This design was run with a modified .lib file in place of the original IHP SG13G2 PDK's. Gate delays, capacitances and power were changed (see the excerpt below), so these are not the results of the original IHP SG13G2. The PDK's .lef, .gds and wire RC files are unchanged.

## src/rtl/gerador_janela_3x3.sv

```systemverilog
// gerador_janela_3x3: raster-order 3x3 window generator built from two line buffers and a 3x3 shift window.
// Define SOF_SYNC_EN to add the sof input, which restarts framing at the pixel it accompanies.
module gerador_janela_3x3 #(
  parameter int DATA_W = 8,
  parameter int IMG_W  = 16,
  parameter int IMG_H  = 16
) (
  input  logic              clk,
  input  logic              rst_n,
  input  logic              ena,
  input  logic              pix_valid,
  input  logic [DATA_W-1:0] pix_in,
`ifdef SOF_SYNC_EN
  input  logic              sof,
`endif
  output logic              pix_ready,
  output logic              out_valid,
  output logic [DATA_W-1:0] n1_n,
  output logic [DATA_W-1:0] n2_n,
  output logic [DATA_W-1:0] n3_n,
  output logic [DATA_W-1:0] n4_n,
  output logic [DATA_W-1:0] n5_n,
  output logic [DATA_W-1:0] n6_n,
  output logic [DATA_W-1:0] n7_n,
  output logic [DATA_W-1:0] n8_n,
  output logic [DATA_W-1:0] n9_n,
  output logic              frame_done
);
  localparam int CW = $clog2(IMG_W);
  localparam int RW = $clog2(IMG_H);
  localparam logic [0:0] FILL   = 1'b0;
  localparam logic [0:0] STREAM = 1'b1;
  localparam logic [CW-1:0] COL_LAST = CW'(IMG_W - 1);
  localparam logic [RW-1:0] ROW_LAST = RW'(IMG_H - 1);
  logic [CW-1:0] col, ccol, ncol;
  logic [RW-1:0] row, crow, nrow;
  logic [0:0] state;
  logic acc, sof_hit, col_last, row_last;
  logic [DATA_W-1:0] lb0 [IMG_W];
  logic [DATA_W-1:0] lb1 [IMG_W];
  logic [DATA_W-1:0] w [3][3];
  assign pix_ready = ena;
  assign acc = ena & pix_valid;
`ifdef SOF_SYNC_EN
  assign sof_hit = acc & sof;
`else
  assign sof_hit = 1'b0;
`endif
  // a sof pixel is placed at (0,0) regardless of where the counters stood
  assign ccol = sof_hit ? '0 : col;
  assign crow = sof_hit ? '0 : row;
  assign col_last = ccol == COL_LAST;
  assign row_last = crow == ROW_LAST;
  assign ncol = col_last ? '0 : ccol + CW'(1);
  assign nrow = col_last ? (row_last ? '0 : crow + RW'(1)) : crow;
  always_ff @(posedge clk or negedge rst_n) begin
    if (!rst_n) begin
      col <= '0;
      row <= '0;
      state <= FILL;
      out_valid <= 1'b0;
      frame_done <= 1'b0;
      for (int i = 0; i < 3; i++)
        for (int j = 0; j < 3; j++) w[i][j] <= '0;
    end else begin
      out_valid <= acc & ~sof_hit & (state == STREAM) & (col >= CW'(2));
      frame_done <= acc & col_last & row_last;
      if (acc) begin
        col <= ncol;
        row <= nrow;
        state <= (nrow >= RW'(2)) ? STREAM : FILL;
        for (int i = 0; i < 3; i++) begin
          w[i][0] <= w[i][1];
          w[i][1] <= w[i][2];
        end
        w[0][2] <= lb1[ccol];
        w[1][2] <= lb0[ccol];
        w[2][2] <= pix_in;
      end
    end
  end
  // line buffers are never exposed before being rewritten, so they carry no reset
  always_ff @(posedge clk) begin
    if (acc) begin
      lb1[ccol] <= lb0[ccol];
      lb0[ccol] <= pix_in;
    end
  end
  assign n1_n = w[0][0];
  assign n2_n = w[0][1];
  assign n3_n = w[0][2];
  assign n4_n = w[1][0];
  assign n5_n = w[1][1];
  assign n6_n = w[1][2];
  assign n7_n = w[2][0];
  assign n8_n = w[2][1];
  assign n9_n = w[2][2];
endmodule
```

## config.mk

```make
export PLATFORM = ihp-sg13g2
export DESIGN_NAME = gerador_janela_3x3
export DESIGN_NICKNAME = d
export VERILOG_FILES = /design/src/rtl/gerador_janela_3x3.sv
export SDC_FILE = /design/constraint.sdc
export NUM_CORES = 1
export LEC_CHECK = 0
export BUFFER_PORTS_ARGS = -buffer_cell sg13g2_buf_1
export CORE_MARGIN = 20
export CORE_UTILIZATION = 50
export DETAILED_ROUTE_END_ITERATION = 10
export GPL_TIMING_DRIVEN = 1
export LIB_FILES = /design/modified/sg13g2_stdcell_typ_1p20V_25C.lib
export PLACE_DENSITY = 0.8
export SLEW_MARGIN = 30
export SYNTH_ARGS = -nofsm -noshare
export SYNTH_HDL_FRONTEND = slang
export SYNTH_SLANG_ARGS = --single-unit
```

## constraint.sdc

```tcl
create_clock -name clk -period 2 [get_ports clk]
set_clock_uncertainty 0.1 [all_clocks]
set_input_delay 0.2 -clock clk [delete_from_list [all_inputs] [get_ports clk]]
set_output_delay 0.2 -clock clk [all_outputs]
set_load 0.02 [all_outputs]
```

## ihp-sg13g2_excerpts/config.mk

```make
# Some lines of ihp-sg13g2/config.mk
# The design's config.mk overrides what is set with ?=.
export DONT_USE_CELLS += \
sg13g2_lgcp_1 \
sg13g2_sighold \
sg13g2_slgcp_1 \
sg13g2_dfrbp_2
export IO_PLACER_V ?= Metal2
export IO_PLACER_H ?= Metal3
export MIN_ROUTING_LAYER    ?= Metal2
export MAX_ROUTING_LAYER    ?= Metal5
```

## ihp-sg13g2_excerpts/tech.lef

```lef
# Some lines of ihp-sg13g2/lef/sg13g2_tech.lef
LAYER Metal1
  TYPE ROUTING ;
  DIRECTION HORIZONTAL ;
  PITCH 0.42 ;
  WIDTH 0.16 ;
END Metal1
LAYER Metal2
  TYPE ROUTING ;
  DIRECTION VERTICAL ;
  PITCH 0.48 ;
  WIDTH 0.20 ;
END Metal2
LAYER Metal3
  TYPE ROUTING ;
  DIRECTION HORIZONTAL ;
  PITCH 0.42 ;
  WIDTH 0.20 ;
END Metal3
LAYER Metal4
  TYPE ROUTING ;
  DIRECTION VERTICAL ;
  PITCH 0.48 ;
  WIDTH 0.20 ;
END Metal4
LAYER Metal5
  TYPE ROUTING ;
  DIRECTION HORIZONTAL ;
  PITCH 0.42 ;
  WIDTH 0.20 ;
END Metal5
# Some lines of ihp-sg13g2/lef/sg13g2_stdcell.lef
SITE CoreSite
  CLASS CORE ;
  SIZE 0.48 BY 3.78 ;
END CoreSite
```

## ihp-sg13g2_excerpts/setRC.tcl

```tcl
# Some lines of ihp-sg13g2/setRC.tcl
# Resistance in kohm and capacitance in pF, per um of wire. Final timing uses extracted values instead.
set_layer_rc -layer Metal2 -resistance 2.53519E-03 -capacitance 1.69121E-04
set_layer_rc -layer Metal3 -resistance 1.54329E-03 -capacitance 1.82832E-04
set_layer_rc -layer Metal4 -resistance 6.31424E-04 -capacitance 1.66454E-04
set_layer_rc -layer Metal5 -resistance 6.84051E-04 -capacitance 8.57431E-05
set_wire_rc -signal -resistance 2.07259E-03 -capacitance 1.73072E-04
set_wire_rc -clock -resistance 2.48603E-03 -capacitance 1.44812E-04
```

## ihp-sg13g2_excerpts/modified/cells.lib

```liberty
/* modified .lib (not the original values) */
/* An excerpt, not the whole library; the values are the modified ones that the flow read. Cells:
   for some kinds of gate, the type with the most instances after synthesis (run 1). It also covers
   part of the worst setup path after synthesis (run 1). Delay tables are given for some arcs of
   that path, cut to the rows and columns near its slews and loads. Further tables are examples,
   with their first few index points only. Everything else is left out. */
/* /design/modified/sg13g2_stdcell_typ_1p20V_25C.lib (modified) */
library (sg13g2_stdcell_typ_1p20V_25C) {
  delay_model : table_lookup;
  capacitive_load_unit (1,pf);
  leakage_power_unit : "1pW";
  time_unit : "1ns";
  voltage_unit : "1V";
  nom_voltage : 1.2;
  power_lut_template (POWER_7x7ds1) {
    variable_1 : input_transition_time;
    variable_2 : total_output_net_capacitance;
  }
  lu_table_template (TIMING_DELAY_7x7ds1) {
    variable_1 : input_net_transition;
    variable_2 : total_output_net_capacitance;
  }
  power_lut_template (passive_POWER_7x1ds1) {
    variable_1 : input_transition_time;
  }
  cell (sg13g2_a21oi_1) {
    area : 9.072;
    cell_leakage_power : 139.662;
    pin (Y) {
      direction : "output";
      function : "!((A1*A2)+B1)";
      max_capacitance : 0.3;
      timing () {
        related_pin : "A1";
        timing_sense : negative_unate;
        timing_type : combinational;
        cell_rise (TIMING_DELAY_7x7ds1) {
          index_1 ("0.0186, 0.0966");
          index_2 ("0.001, 0.0234");
          values ( \
            "0.0694271, 0.26448", \
            "0.107519, 0.31252" \
          );
        }
      }
    }
    pin (A1) {
      direction : "input";
      capacitance : 0.00322489;
    }
    pin (A2) {
      direction : "input";
      capacitance : 0.00326295;
    }
    pin (B1) {
      direction : "input";
      capacitance : 0.00307977;
    }
  }
  cell (sg13g2_and3_1) {
    area : 12.7008;
    cell_leakage_power : 161.328;
    pin (X) {
      direction : "output";
      function : "(A*B*C)";
      max_capacitance : 0.3;
      timing () {
        related_pin : "A";
        timing_sense : positive_unate;
        timing_type : combinational;
        cell_rise (TIMING_DELAY_7x7ds1) {
          index_1 ("0.0186, 0.0966, 0.174");
          index_2 ("0.001, 0.0234");
          values ( \
            "0.150134, 0.276398", \
            "0.203239, 0.330356", \
            "0.241898, 0.371578" \
          );
        }
      }
    }
    pin (A) {
      direction : "input";
      capacitance : 0.00210465;
    }
    pin (B) {
      direction : "input";
      capacitance : 0.00208696;
    }
    pin (C) {
      direction : "input";
      capacitance : 0.00209366;
    }
  }
  cell (sg13g2_buf_1) {
    area : 7.2576;
    cell_leakage_power : 172.095;
    pin (X) {
      direction : "output";
      function : "A";
      max_capacitance : 0.3;
      internal_power () {
        related_pin : "A";
        rise_power (POWER_7x7ds1) {
          index_1 ("0.0186, 0.0966");
          index_2 ("0.001, 0.0234");
          values ( \
            "0.00485726, 0.00520576", \
            "0.00462659, 0.00491224" \
          );
        }
      }
    }
    pin (A) {
      direction : "input";
      capacitance : 0.00210495;
    }
  }
  cell (sg13g2_buf_16) {
    area : 45.36;
    pin (X) {
      direction : "output";
      function : "A";
      max_capacitance : 4.8;
      timing () {
        related_pin : "A";
        timing_sense : positive_unate;
        timing_type : combinational;
        cell_rise (TIMING_DELAY_7x7ds1) {
          index_1 ("0.0186, 0.0966");
          index_2 ("0.001, 0.3744");
          values ( \
            "0.0576487, 0.13384", \
            "0.0964183, 0.173839" \
          );
        }
      }
    }
    pin (A) {
      direction : "input";
      capacitance : 0.0158564;
    }
  }
  cell (sg13g2_dfrbpq_1) {
    area : 48.9888;
    cell_leakage_power : 735.143;
    pin (Q) {
      direction : "output";
      function : "IQ";
      max_capacitance : 0.3;
      timing () {
        related_pin : "CLK";
        timing_sense : non_unate;
        timing_type : rising_edge;
        cell_rise (TIMING_DELAY_7x7ds1) {
          index_1 ("0.0186, 0.0966");
          index_2 ("0.001, 0.0234");
          values ( \
            "0.19539, 0.276945", \
            "0.242354, 0.324627" \
          );
        }
      }
    }
    pin (CLK) {
      direction : "input";
      capacitance : 0.00276968;
      internal_power () {
        rise_power (passive_POWER_7x1ds1) {
          index_1 ("0.0186, 0.0966");
          values ( \
            "0.00773276, 0.00746235" \
          );
        }
      }
    }
    pin (D) {
      direction : "input";
      capacitance : 0.00141962;
    }
    pin (RESET_B) {
      direction : "input";
      capacitance : 0.00508666;
    }
    ff (IQ,IQN) {
      clear : "RESET_B'";
      clocked_on : "CLK";
      next_state : "D";
    }
  }
  cell (sg13g2_inv_1) {
    area : 5.4432;
    cell_leakage_power : 64.2633;
    pin (Y) {
      direction : "output";
      function : "!(A)";
      max_capacitance : 0.3;
      timing () {
        related_pin : "A";
        timing_sense : negative_unate;
        timing_type : combinational;
        cell_rise (TIMING_DELAY_7x7ds1) {
          index_1 ("0.0186, 0.0966, 0.174");
          index_2 ("0.001, 0.0234, 0.039");
          values ( \
            "0.0255002, 0.105272, 0.15889", \
            "0.0493934, 0.15795, 0.213704", \
            "0.0613295, 0.199677, 0.261934" \
          );
        }
      }
    }
    pin (A) {
      direction : "input";
      capacitance : 0.00301082;
    }
  }
  cell (sg13g2_mux2_1) {
    area : 18.144;
    cell_leakage_power : 394.142;
    pin (X) {
      direction : "output";
      function : "(!S*A0)+(S*A1)";
      max_capacitance : 0.3;
      timing () {
        related_pin : "A1";
        timing_sense : positive_unate;
        timing_type : combinational;
        cell_fall (TIMING_DELAY_7x7ds1) {
          index_1 ("0.0186, 0.0966, 0.174");
          index_2 ("0.001, 0.0234");
          values ( \
            "0.15616, 0.276546", \
            "0.207167, 0.329144", \
            "0.245845, 0.371243" \
          );
        }
      }
      internal_power () {
        related_pin : "S";
        rise_power (POWER_7x7ds1) {
          index_1 ("0.0186, 0.0966");
          index_2 ("0.001, 0.0234");
          values ( \
            "0.00535529, 0.00557985", \
            "0.0053014, 0.00551457" \
          );
        }
      }
    }
    pin (A0) {
      direction : "input";
      capacitance : 0.00230786;
    }
    pin (A1) {
      direction : "input";
      capacitance : 0.00239423;
    }
    pin (S) {
      direction : "input";
      capacitance : 0.00419176;
    }
  }
  cell (sg13g2_nand2_1) {
    area : 7.2576;
    cell_leakage_power : 124.306;
    pin (Y) {
      direction : "output";
      function : "!(A*B)";
      max_capacitance : 0.3;
    }
    pin (A) {
      direction : "input";
      capacitance : 0.00242418;
    }
    pin (B) {
      direction : "input";
      capacitance : 0.00250162;
    }
  }
  cell (sg13g2_nand2b_2) {
    area : 14.5152;
    pin (Y) {
      direction : "output";
      function : "!(!A_N*B)";
      max_capacitance : 0.6;
      timing () {
        related_pin : "A_N";
        timing_sense : positive_unate;
        timing_type : combinational;
        cell_fall (TIMING_DELAY_7x7ds1) {
          index_1 ("0.0186, 0.0966");
          index_2 ("0.001, 0.0468");
          values ( \
            "0.0816872, 0.182586", \
            "0.118715, 0.219832" \
          );
        }
      }
    }
    pin (A_N) {
      direction : "input";
      capacitance : 0.00184773;
    }
    pin (B) {
      direction : "input";
      capacitance : 0.00471715;
    }
  }
  cell (sg13g2_nor2_1) {
    area : 7.2576;
    cell_leakage_power : 87.0697;
    pin (Y) {
      direction : "output";
      function : "!(A+B)";
      max_capacitance : 0.3;
      timing () {
        related_pin : "A";
        timing_sense : negative_unate;
        timing_type : combinational;
        cell_rise (TIMING_DELAY_7x7ds1) {
          index_1 ("0.0186, 0.0966");
          index_2 ("0.001, 0.0234");
          values ( \
            "0.0415284, 0.171188", \
            "0.0649545, 0.202" \
          );
        }
      }
    }
    pin (A) {
      direction : "input";
      capacitance : 0.00234132;
    }
    pin (B) {
      direction : "input";
      capacitance : 0.00224768;
    }
  }
  cell (sg13g2_o21ai_1) {
    area : 9.072;
    cell_leakage_power : 119.042;
    pin (Y) {
      direction : "output";
      function : "!((A1+A2)*B1)";
      max_capacitance : 0.3;
      timing () {
        related_pin : "A1";
        timing_sense : negative_unate;
        timing_type : combinational;
        cell_rise (TIMING_DELAY_7x7ds1) {
          index_1 ("0.0186, 0.0966");
          index_2 ("0.001, 0.0234");
          values ( \
            "0.0835519, 0.279534", \
            "0.119185, 0.32004" \
          );
        }
      }
    }
    pin (A1) {
      direction : "input";
      capacitance : 0.00310183;
    }
    pin (A2) {
      direction : "input";
      capacitance : 0.00307335;
    }
    pin (B1) {
      direction : "input";
      capacitance : 0.00295286;
    }
  }
  cell (sg13g2_or2_1) {
    area : 9.072;
    cell_leakage_power : 111.448;
    pin (X) {
      direction : "output";
      function : "(A+B)";
      max_capacitance : 0.3;
      timing () {
        related_pin : "A";
        timing_sense : positive_unate;
        timing_type : combinational;
        cell_rise (TIMING_DELAY_7x7ds1) {
          index_1 ("0.0186, 0.0966, 0.174");
          index_2 ("0.001, 0.0234");
          values ( \
            "0.064258, 0.139469", \
            "0.106625, 0.182432", \
            "0.133947, 0.210745" \
          );
        }
      }
    }
    pin (A) {
      direction : "input";
      capacitance : 0.00187625;
    }
    pin (B) {
      direction : "input";
      capacitance : 0.00174581;
    }
  }
  cell (sg13g2_tiehi) {
    area : 7.2576;
    cell_leakage_power : 87.6798;
    pin (L_HI) {
      direction : "output";
      function : "1";
    }
  }
  cell (sg13g2_xnor2_1) {
    area : 14.5152;
    cell_leakage_power : 397.325;
    pin (Y) {
      direction : "output";
      function : "!(A^B)";
      max_capacitance : 0.3;
      timing () {
        related_pin : "A";
        timing_sense : non_unate;
        timing_type : combinational;
        cell_rise (TIMING_DELAY_7x7ds1) {
          index_1 ("0.0186, 0.0966");
          index_2 ("0.001, 0.0234");
          values ( \
            "0.0902975, 0.309449", \
            "0.136017, 0.362848" \
          );
        }
      }
    }
    pin (A) {
      direction : "input";
      capacitance : 0.00539692;
    }
    pin (B) {
      direction : "input";
      capacitance : 0.00488478;
    }
  }
}
```

# results with the modified .lib
* Use of the excerpt's cells after synthesis (run 1)
** Cells by type
- mux2_1 :: number 385, total area 6985.4 um^2
- dfrbpq_1 :: number 339, total area 16607.2 um^2
- buf_1 :: number 33, total area 239.5 um^2
- nand2_1 :: number 31, total area 225.0 um^2
- nor2_1 :: number 28, total area 203.2 um^2
- a21oi_1 :: number 22, total area 199.6 um^2
- o21ai_1 :: number 18, total area 163.3 um^2
- nand2b_2 :: number 8, total area 116.1 um^2
- buf_16 :: number 5, total area 226.8 um^2
- xnor2_1 :: number 4, total area 58.1 um^2
- and3_1 :: number 3, total area 38.1 um^2
- inv_1 :: number 2, total area 10.9 um^2
- or2_1 :: number 1, total area 9.1 um^2
- tiehi :: number 1, total area 7.3 um^2
- types not in the excerpt (16) :: number 166, total area 3086.1 um^2
- total :: number 1046, total area 28175.6 um^2

* Cell delays on the worst setup path before layout (run 1)
No wires, ideal clock.
** Start of the path
- Path type :: flip-flop to flip-flop
- Launch clock arrival :: 0.0000 ns
** Arcs
- dfrbpq_1 :: pins CLK to Q, edge in and out rise to rise, input slew 0.0000 ns, output load 0.0161 pF, cell delay 0.2391 ns
- buf_16 :: pins A to X, edge in and out rise to rise, input slew 0.0940 ns, output load 0.0722 pF, cell delay 0.1099 ns
- buf_16 :: pins A to X, edge in and out rise to rise, input slew 0.0359 ns, output load 0.0423 pF, cell delay 0.0747 ns
- mux2_1 :: pins S to X, edge in and out rise to fall, input slew 0.0260 ns, output load 0.0047 pF, cell delay 0.2458 ns
- mux4_1 :: pins A3 to X, edge in and out fall to fall, input slew 0.0647 ns, output load 0.0018 pF, cell delay 0.3102 ns
- nand2b_2 :: pins A_N to Y, edge in and out fall to fall, input slew 0.0569 ns, output load 0.0071 pF, cell delay 0.1134 ns
- mux2_1 :: pins A1 to X, edge in and out fall to fall, input slew 0.0477 ns, output load 0.0014 pF, cell delay 0.1775 ns
** End of the path
- Arrival time :: 1.2706 ns
- Required time :: 1.7390 ns
- Slack :: 0.4685 ns

# results with the modified .lib
==> results of run 1 <==
-- cell type report --
type                            count  area, um^2  area share
Sequential cell                   339       16600       0.500
Multi-Input combinational cell    608       10200       0.308
Clock buffer                       58        2430      0.0732
Timing Repair Buffer              244        2100      0.0633
Tie cell                          256        1860      0.0559
Inverter                            2        10.9    0.000327
-- report_power, final --
part / internal (uW) / switching (uW)
sequential: 9000 / 924
clock: 3290 / 1910
combinational: 2430 / 2760
total: 14700 / 5600
-- critical path, stage by stage, from the launching register on --
cell	delay [ns]
dfrbpq_1	0.32
buf_1	0.20
buf_1	0.20
buf_1	0.24
buf_1	0.14
mux2_1	0.32
mux2_1	0.24
-- per-layer routing --
| layer | track usage | vias up | share of wire |
|---|---|---|---|
| Metal5 | 0 | - | 0 |
| Metal4 | 0 | 0 | 0.022 |
| Metal3 | 0.133 | 91 | 0.45 |
| Metal2 | 0.202 | 4201 | 0.53 |
| Metal1 | - | 4745 | - |
-- logic make-up after synthesis --
family | synth area share
other | 0.000258
DFF | 0.589
muxes | 0.302
AOI/OAI and AO/OA | 0.0168
buffers and inverters | 0.0474
xor gates and xnor gates | 0.00309
and+or+nand+nor | 0.0410
-- sequential cells by signal, indices dropped and copies added (netlist names) --
name	cells
state	1
n9_n	8
n4_n	8
lb0	128
frame_done	1
n8_n	8
out_valid	1
col	4
n3_n	8
n6_n	8
row	4
n1_n	8
n5_n	8
n2_n	8
n7_n	8
lb1	128
-- worst min path at each step --
| stage | start | end | slack, ns | cells after the start |
|---|---|---|---|---|
| 3_5_place_dp | state | out_valid | 0.22 | 2 |
| 5_1_grt | pix_in[2] | lb0[1][2] | 0.09 | 2 |
| 2_1_floorplan | state | out_valid | 0.21 | 2 |
| 6_report | pix_in[2] | lb0[1][2] | 0.09 | 2 |
| 4_1_cts | pix_in[2] | lb0[1][2] | 0.07 | 2 |
| 3_3_place_gp | state | out_valid | 0.23 | 2 |
-- through the flow --
stage          power [uW]  area [um^2]  setup WS (ns)  instances   util
6_report            20300        33200         0.0819       1507  0.598
5_1_grt             21300        33200        0.00208       1507  0.598
4_1_cts             20400        33200         0.0118       1507  0.598
3_5_place_dp        15100        30800         0.0337       1449  0.554
3_3_place_gp        14900        30800         0.0649       1449  0.554
2_1_floorplan       13400        30000          0.468       1301      -
-- placed cells by master (no fill, tap or decap), drive strengths merged --
master and count:
xor2 2, xnor2 4, nand4 8, nand3 18, nor2b 1, and2 2, a21oi 22, a22oi 5
inv 2, mux2 385, buf 302, a221oi 3, nand3b 7, and3 3, nor3 2, or2 1
nor4 4, mux4 40, tiehi 256, o21ai 18, nand2 31, dfrbpq 339, nor2 28, a21o 1
nand2b 23
==> results.md, run 1 <==
* Area leader, netlist: dfrbpq_1
* Via count at approximately 9000
* Drt total wl at approximately 48 mm
* Leakage at approximately 2.5 uW
* Global Route Usage Sum at 0.0819
* Tcrit/Tclk final at 0.959
* Port Buffers at 86
* Crit path kind: reg -> reg
* Fin. max-slew vios at 0
* Hold Fails Final Rpt at 0
* Synth unique cells at 30
* Share of cells above drive strength 1 at 0.0770
* Final Wtd Congestion at roughly 0.50
* Top cells by area, synth: dfrbpq_1 59%, mux2_1 25%, mux4_1 5.4%
* Fin nets at between 1500 and 2000
* Max IR drop VDD at around 11000 uV
* # rows at between 60 and 70
* Skew-Pair Late Insertion Delay at roughly 0.32 ns
* Outcome: finished clean
* Synthesized area at between 0.02 and 0.03 mm^2
* Critical R2R Capture: lb1[12][4]
* Setup repair bufs after CTS at 0
* DIE WIDTH at 277 um
* Hold WS at ~0.094 ns
* #FFs+latches synth at between 300 and 400
* Max Freq at between 500 and 600 MHz
* Reg2Reg Launch Point: col[0]
* CTS buffer count at 52
* WL Metal2 at 25.2 mm
* CTS resizes at 0
* Initial antenna violation count at 0
* Worst setup EP type: flop
* Hold Crit Class: in -> reg
* Die area at 0.0769 mm^2
* Number of max-cap violations at 0
* Max-Slew Margin vs Limit at 0.850
* CTS max path bufs at 3
* Drc violations at 0
* Synth-to-layout area growth at 18.0%
* Metal4 wire len at approximately 1.0 mm
* Vias per cell at about 6
* Tmin final at between 1.5 and 2 ns
* RSZ-0062 raised after global routing: false
* Setup crit start kind: flop
* Critical Path RT at between 2 and 2.5 ns
* Total grt overflow at 0
* Clock transition at path regs at 0.03 ns
* Arr. time, crit path at approximately 2.0 ns
* DP HPWL at between 30 and 40 mm
* Initial DRC Count at between 300 and 400
* CTS tree: built
* Antenna-violating nets left at 0
* Setup slack, reg-to-reg at just over 0.08 ns
* Top cells by count, synth: 385 x mux2_1, 339 x dfrbpq_1, 40 x mux4_1, 33 x buf_1, 31 x nand2_1
* Share of the synthesized area in the top cell type at 0.589
* Chip Height at about 280 um
* Cts hold-fix bufs at 0
* Io pins at 87
* Routed WL per cell at between 30 and 40 um
* Most frequent cell after synthesis: mux2_1
* R2R depth at 6
* Initial Utilization at 0.507
* Root buf cell: buf_8
* Sequential share of the synthesized area at 0.589
* Num tapcells at 0
* Number of detailed-route iterations in the first pass at 4
* # H-tree levels at 3
* Number of diodes at 0
* First-pass GRT wire length at roughly 74 mm
* Fill cell count at roughly 2500
* Worst slew pin tran at roughly 0.38 ns
* Pins over their fanout limit at 0
* Critical path fanouts, max at 8
* Core outline area at approximately 0.056 mm^2
* Metal3 wire length at roughly 22 mm
* Syn avg cell area at about 27 um^2
* Final setup viols at 0
* Setup TNS at 0 ns
* Setup crit end: lb1[12][4]
* Clk sinks at 339
* Ys Warns at 1
* Main synth FF type: dfrbpq_1
* Worst setup path startpoint: col[0]
* Post-Syn Instances at around 1000
* Largest net degree at the start of global routing at 9
* PD cells at about 610 mW/mm^2
* Number of global-route vias before repair at 9904
Note: power is estimated with default switching activity, not from simulation.
==> inputs of run 2 (changes only) <==
Settings changed: CAP_MARGIN set to 30, RECOVER_POWER set to 25.
# results with the modified .lib
==> results.md, run 2 (synthesized netlist as in run 1, its figures left out) <==
* Share of cells above drive strength 1 at 0.0756 (was 0.0770)
* Hold Crit Class: in -> reg (unchanged)
* PD cells at 611 mW/mm^2 (about the same)
* Final Wtd Congestion at 0.499 (unchanged)
* CTS buffer count at 52 (unchanged)
* Setup TNS at 0 ns (unchanged)
* Critical Path RT at 2.06 ns (about the same)
* Final core occ at 0.598 (about the same)
* First-pass GRT wire length at 74.1 mm (unchanged)
* Crit path kind: reg -> reg (unchanged)
* # H-tree levels at 3 (unchanged)
* Critical path fanouts, max at 8 (unchanged)
* Initial Utilization at 0.507 (unchanged)
* Number of detailed-route iterations in the first pass at 4 (unchanged)
* Hold WS at 0.0946 ns (was 0.0945 ns)
* Drt total wl at 48.0 mm (was 47.9 mm)
* # rows at 62 (unchanged)
* Skew-Pair Late Insertion Delay at 0.32 ns (about the same)
* Drc violations at 0 (unchanged)
* Number of max-cap violations at 0 (unchanged)
* Reg2Reg Launch Point: col[0] (unchanged)
* Num tapcells at 0 (unchanged)
* Max Freq at 521 MHz (about the same)
* Setup slack, reg-to-reg at 0.08 ns (about the same)
* Synth-to-layout area growth at 18.0% (about the same)
* Largest net degree at the start of global routing at 9 (unchanged)
* Cts hold-fix bufs at 0 (unchanged)
* Number of global-route vias before repair at 9904 (unchanged)
* DIE WIDTH at 277 um (unchanged)
* Top Registers: lb0 x128, lb1 x128 (unchanged)
* Number of diodes at 0 (unchanged)
* DP HPWL at 36.6 mm (unchanged)
* Antenna-violating nets left at 0 (unchanged)
* Pins over their fanout limit at 0 (unchanged)
* Clock transition at path regs at 0.03 ns (about the same)
* Tmin final at 1.92 ns (about the same)
* Hold Fails Final Rpt at 0 (unchanged)
* Root buf cell: buf_8 (unchanged)
* Routed WL per cell at 31.8 um (about the same)
* Final setup viols at 0 (unchanged)
* Vias per cell at 6.00 (about the same)
* RSZ-0062 raised after global routing: false (unchanged)
* Outcome: finished clean (unchanged)
* Max-Slew Margin vs Limit at 0.850 (about the same)
* Worst setup path startpoint: col[0] (unchanged)
* R2R depth at 6 (unchanged)
* Fin. max-slew vios at 0 (unchanged)
* Commonest non-fill, non-tap cell in the layout: mux2_1 (unchanged)
* Max IR drop VDD at 10800 uV (about the same)
* Final cell count without fillers at 1507 (unchanged)
* Global Route Usage Sum at 0.0819 (unchanged)
* Arr. time, crit path at 1.98 ns (about the same)
* Tcrit/Tclk final at 0.959 (about the same)
* Worst slew pin tran at 0.375 ns (was 0.376 ns)
* Chip Height at 277 um (unchanged)
* Setup crit end: lb1[12][4] (unchanged)
* Fin nets at 1515 (unchanged)
* Core outline area at 0.0556 mm^2 (unchanged)
* Port Buffers at 86 (unchanged)
* Clk sinks at 339 (unchanged)
* Leakage at 2.50 uW (about the same)
* Die area at 0.0769 mm^2 (unchanged)
* Critical R2R Capture: lb1[12][4] (unchanged)
* Worst setup EP type: flop (unchanged)
* Placed cells at 1449 (unchanged)
* Setup crit start kind: flop (unchanged)
* CTS max path bufs at 3 (unchanged)
* Initial DRC Count at 355 (was 352)
* Commonest cells after routing, fill and taps aside: 385 x mux2_1, 339 x dfrbpq_1, 256 x tiehi (unchanged)
* Initial antenna violation count at 0 (unchanged)
* Total grt overflow at 0 (unchanged)
* CTS tree: built (unchanged)
* Io pins at 87 (unchanged)
* Via count at 9036 (was 9037)
run 2: stage by stage:
step	setup WS (ns)	power (uW)	cell area [um^2]
2_1_floorplan	0.468	13400	30000
3_5_place_dp	0.0337	15100	30800
3_3_place_gp	0.0649	14900	30800
6_report	0.0816	20300	33200
5_1_grt	0.00208	21300	33200
4_1_cts	0.0118	20400	33200
run 2: report_power, final:
group | total, uW | switching, uW | internal, uW
registers | 9920 | 924 | 9000
logic | 5190 | 2770 | 2430
clock network | 5200 | 1910 | 3290
run 2: how the worst min path moves through the flow:
stage,start,to,slack (ns),depth (start not counted)
2_1_floorplan,state,out_valid,0.21,2
3_3_place_gp,state,out_valid,0.23,2
3_5_place_dp,state,out_valid,0.22,2
4_1_cts,pix_in[2],lb0[1][2],0.07,2
5_1_grt,pix_in[2],lb0[1][2],0.09,2
6_report,pix_in[2],lb0[1][2],0.09,2
run 2: worst max-delay path: stages, from the launching register on:
cell and delay (ns):
dfrbpq_1 0.32, buf_1 0.20, buf_1 0.20, buf_1 0.24
buf_1 0.14, mux2_1 0.32, mux2_1 0.24
run 2: per-layer routing:
| layer | share of wire | wire length, um | track usage |
|---|---|---|---|
| Metal2 | 0.53 | 25300 | 0.202 |
| Metal3 | 0.45 | 21700 | 0.133 |
| Metal4 | 0.021 | 993 | 0 |
| Metal5 | 0 | 0 | 0 |
run 2: cell type report:
cell class,count,area (um^2)
tie,256,1860
sequential,339,16600
inverter,2,10.9
clock buffer,58,2430
multi-input combinational,608,10200
fill,2538,22300
timing repair buffer,244,2100
run 2: timing repair:
action | CTS | global route
setup buffers | 0 | 0
resized for setup | 0 | 8
setup endpoints to repair | 0 | 28
==> inputs of run 3 (changes only) <==
Settings changed: ABC_AREA set to 1, PLACE_DENSITY 0.8 to 0.79.
# results with the modified .lib
==> results.md, run 3 <==
* Outcome: finished clean (unchanged)
* Worst slew pin tran at 0.344 ns (was 0.375 ns)
* Die area at 0.0845 mm^2 (was 0.0769 mm^2)
* Synth unique cells at 27 (was 30)
* Leakage at 2.74 uW (was 2.50 uW)
* Largest net degree at the start of global routing at 9 (unchanged)
* CP peak stage delay at 0.30 ns (was 0.32 ns)
* Chip Height at 291 um (was 277 um)
* Crit path kind: reg -> reg (unchanged)
* Pins over their fanout limit at 0 (unchanged)
* Worst path cell trace: buf_8, inv_8, buf_2, buf_1, nand3_1, nand2_1, nor2_1, nor2_1, nor2_2, nand2_2, buf_4, nand2_1, nand2_1 (was buf_1, buf_1, buf_1, buf_1, mux2_1, mux2_1)
* Setup slack, reg-to-reg at 0.22 ns (was 0.08 ns)
* Number of max-cap violations at 0 (unchanged)
* Setup crit start kind: flop (unchanged)
* Commonest cells after routing, fill and taps aside: 737 x nand2_1, 338 x dfrbpq_1, 264 x buf_1 (was 385 x mux2_1, 339 x dfrbpq_1, 256 x tiehi)
* Routed WL per cell at 24.4 um (was 31.8 um)
* Number of diodes at 0 (unchanged)
* Max Freq at 561 MHz (was 521 MHz)
* Cts hold-fix bufs at 0 (unchanged)
* CTS tree: built (unchanged)
* # H-tree levels at 3 (unchanged)
* Pre-CTS WS at 0.128 ns (was 0.0337 ns)
* PD cells at 574 mW/mm^2 (was 611 mW/mm^2)
* Port Buffers at 86 (unchanged)
* Hold Crit Endpoint: lb0[6][7] (was lb0[1][2])
* Metal4 wire len at 2.47 mm (was 993 um)
* Cell mode on critical path: nand2_1 (was buf_1)
* Final core occ at 0.577 (was 0.598)
* Setup TNS at 0 ns (unchanged)
* WL Metal2 at 30.6 mm (was 25.3 mm)
* Total grt overflow at 0 (unchanged)
* Critical Path RT at 2.07 ns (was 2.06 ns)
* Slowest-stage cell, CP: dfrbpq_1 (unchanged)
* Tmin final at 1.78 ns (was 1.92 ns)
* First-pass GRT wire length at 92.4 mm (was 74.1 mm)
* Global Route Usage Sum at 0.0903 (was 0.0819)
* Number of global-route vias before repair at 13600 (was 9904)
* Critical R2R Capture: lb1[9][7] (was lb1[12][4])
* Final setup viols at 0 (unchanged)
* Worst setup EP type: flop (unchanged)
* Main synth FF type: dfrbpq_1 (unchanged)
* Hold Fails Final Rpt at 0 (unchanged)
* Vias per cell at 5.60 (was 6.00)
* Antenna-violating nets left at 0 (unchanged)
* Hold Crit Class: in -> reg (unchanged)
* Io pins at 87 (unchanged)
* Drt total wl at 58.5 mm (was 48.0 mm)
* Top cells by area, synth: dfrbpq_1 53%, nand2_1 17%, o21ai_1 4.7% (was dfrbpq_1 59%, mux2_1 25%, mux4_1 5.4%)
* Post-Syn Instances at 1922 (was 1046)
* DP HPWL at 44.7 mm (was 36.6 mm)
* Hold depth at 3 (was 2)
* Skew-Pair Late Insertion Delay at 0.32 ns (about the same)
* Via count at 13400 (was 9036)
* Top Registers: lb0 x128, lb1 x128 (unchanged)
* Root buf cell: buf_8 (unchanged)
* Most frequent cell after synthesis: nand2_1 (was mux2_1)
* #FFs+latches synth at 339 (unchanged)
* Syn avg cell area at 16.3 um^2 (was 26.9 um^2)
* Fin. max-slew vios at 0 (unchanged)
* Arr. time, crit path at 1.86 ns (was 1.98 ns)
* Share of the synthesized area in the top cell type at 0.529 (was 0.589)
* Top cells by count, synth: 736 x nand2_1, 339 x dfrbpq_1, 162 x o21ai_1, 126 x nand2_2, 122 x nand3_1 (was 385 x mux2_1, 339 x dfrbpq_1, 40 x mux4_1, 33 x buf_1, 31 x nand2_1)
* CTS buffer count at 52 (unchanged)
* RSZ-0062 raised after global routing: false (unchanged)
* Sequential share of the synthesized area at 0.529 (was 0.589)
* Fin nets at 2406 (was 1515)
* Tcrit/Tclk final at 0.892 (was 0.959)
* # rows at 65 (was 62)
* Ys Warns at 1 (unchanged)
* Clock transition at path regs at 0.03 ns (about the same)
* Hold Startpoint: pix_in[7] (was pix_in[2])
* Area leader, netlist: dfrbpq_1 (unchanged)
* Synthesized area at 0.0314 mm^2 (was 0.0282 mm^2)
* Drc violations at 0 (unchanged)
* Number of detailed-route iterations in the first pass at 4 (unchanged)
* Metal3 wire length at 25.4 mm (was 21.7 mm)
* Final WS setup at 0.216 ns (was 0.0816 ns)
* R2R depth at 13 (was 6)
* Initial antenna violation count at 0 (unchanged)
* Initial Utilization at 0.511 (was 0.507)
* Max IR drop VDD at 10200 uV (was 10800 uV)
* Num tapcells at 0 (unchanged)
* Initial DRC Count at 810 (was 355)
* Commonest non-fill, non-tap cell in the layout: nand2_1 (was mux2_1)
* Max-Slew Margin vs Limit at 0.863 (was 0.850)
* Synth-to-layout area growth at 12.9% (was 18.0%)
* Clk sinks at 339 (unchanged)
* Reg2Reg Launch Point: col[0] (unchanged)
* Share of cells above drive strength 1 at 0.131 (was 0.0756)
* WP buf/inv at 5 (was 4)
* DIE WIDTH at 291 um (was 277 um)
* Final Wtd Congestion at 0.524 (was 0.499)
* CTS max path bufs at 3 (unchanged)
* Core outline area at 0.0614 mm^2 (was 0.0556 mm^2)
* Delay-heaviest family, CP: buffers and inverters (unchanged)
* Critical path fanouts, max at 8 (unchanged)
run 3: worst max path at each step:
stage | start | to | slack [ns] | depth (start not counted)
2_1_floorplan | col[0] | lb1[0][7] | 0.73 | 14
3_3_place_gp | col[1] | n6_n[3] | 0.18 | 11
3_5_place_dp | col[1] | lb1[6][1] | 0.13 | 11
4_1_cts | col[1] | lb1[6][1] | 0.10 | 11
5_1_grt | col[0] | lb1[9][7] | 0.06 | 13
6_report | col[0] | lb1[9][7] | 0.22 | 13
run 3: report_power, final:
group          internal [uW]  switching (uW)
Sequential              8730             831
Combinational           1710            3810
Clock                   3290            1960
run 3: area by class of cell:
| type | instances | area, um^2 |
|---|---|---|
| timing repair buffer | 298 | 2340 |
| tie | 256 | 1860 |
| sequential | 339 | 16600 |
| clock buffer | 58 | 2430 |
| fill | 3249 | 26000 |
| multi-input combinational | 1391 | 11700 |
| inverter | 56 | 501 |
run 3: logic make-up after synthesis:
logic type / count (synthesis) / share of synthesized area
AOI/OAI and AO/OA: 163 / 0.0471
muxes: 24 / 0.0139
and+or+nand+nor: 1201 / 0.311
other: 1 / 0.000231
DFF: 339 / 0.529
xor gates and xnor gates: 3 / 0.00139
buffers and inverters: 191 / 0.0980
run 3: per-stage QoR:
stage	power, uW	area (um^2)	std cells	hold slack [ns]
after floorplan	14000	33300	2177	0.210
after global placement	14800	33000	2340	0.223
after detailed placement	15000	33000	2340	0.225
after CTS	20300	35500	2398	0.121
after global routing	21400	35400	2398	0.137
final	20300	35400	2398	0.114
run 3: worst register-to-register path: cells and delay by family, from the launching register on:
family                 cells  stage delay (ns)
flip-flops                 1             0.30
buffers and inverters      5             0.65
AND/OR/NAND/NOR            8             0.59
run 3: per-layer routing:
metal	vias up	global-route usage	part of all wire
Metal5	-	0	0.00022
Metal4	2	0.000862	0.042
Metal3	370	0.140	0.43
Metal2	6072	0.229	0.52
Metal1	6988	-	-
run 3: what timing repair did:
action | in CTS | in global routing
resized for setup | 0 | 1
setup buffers | 0 | 0
setup endpoints to repair | 0 | 15
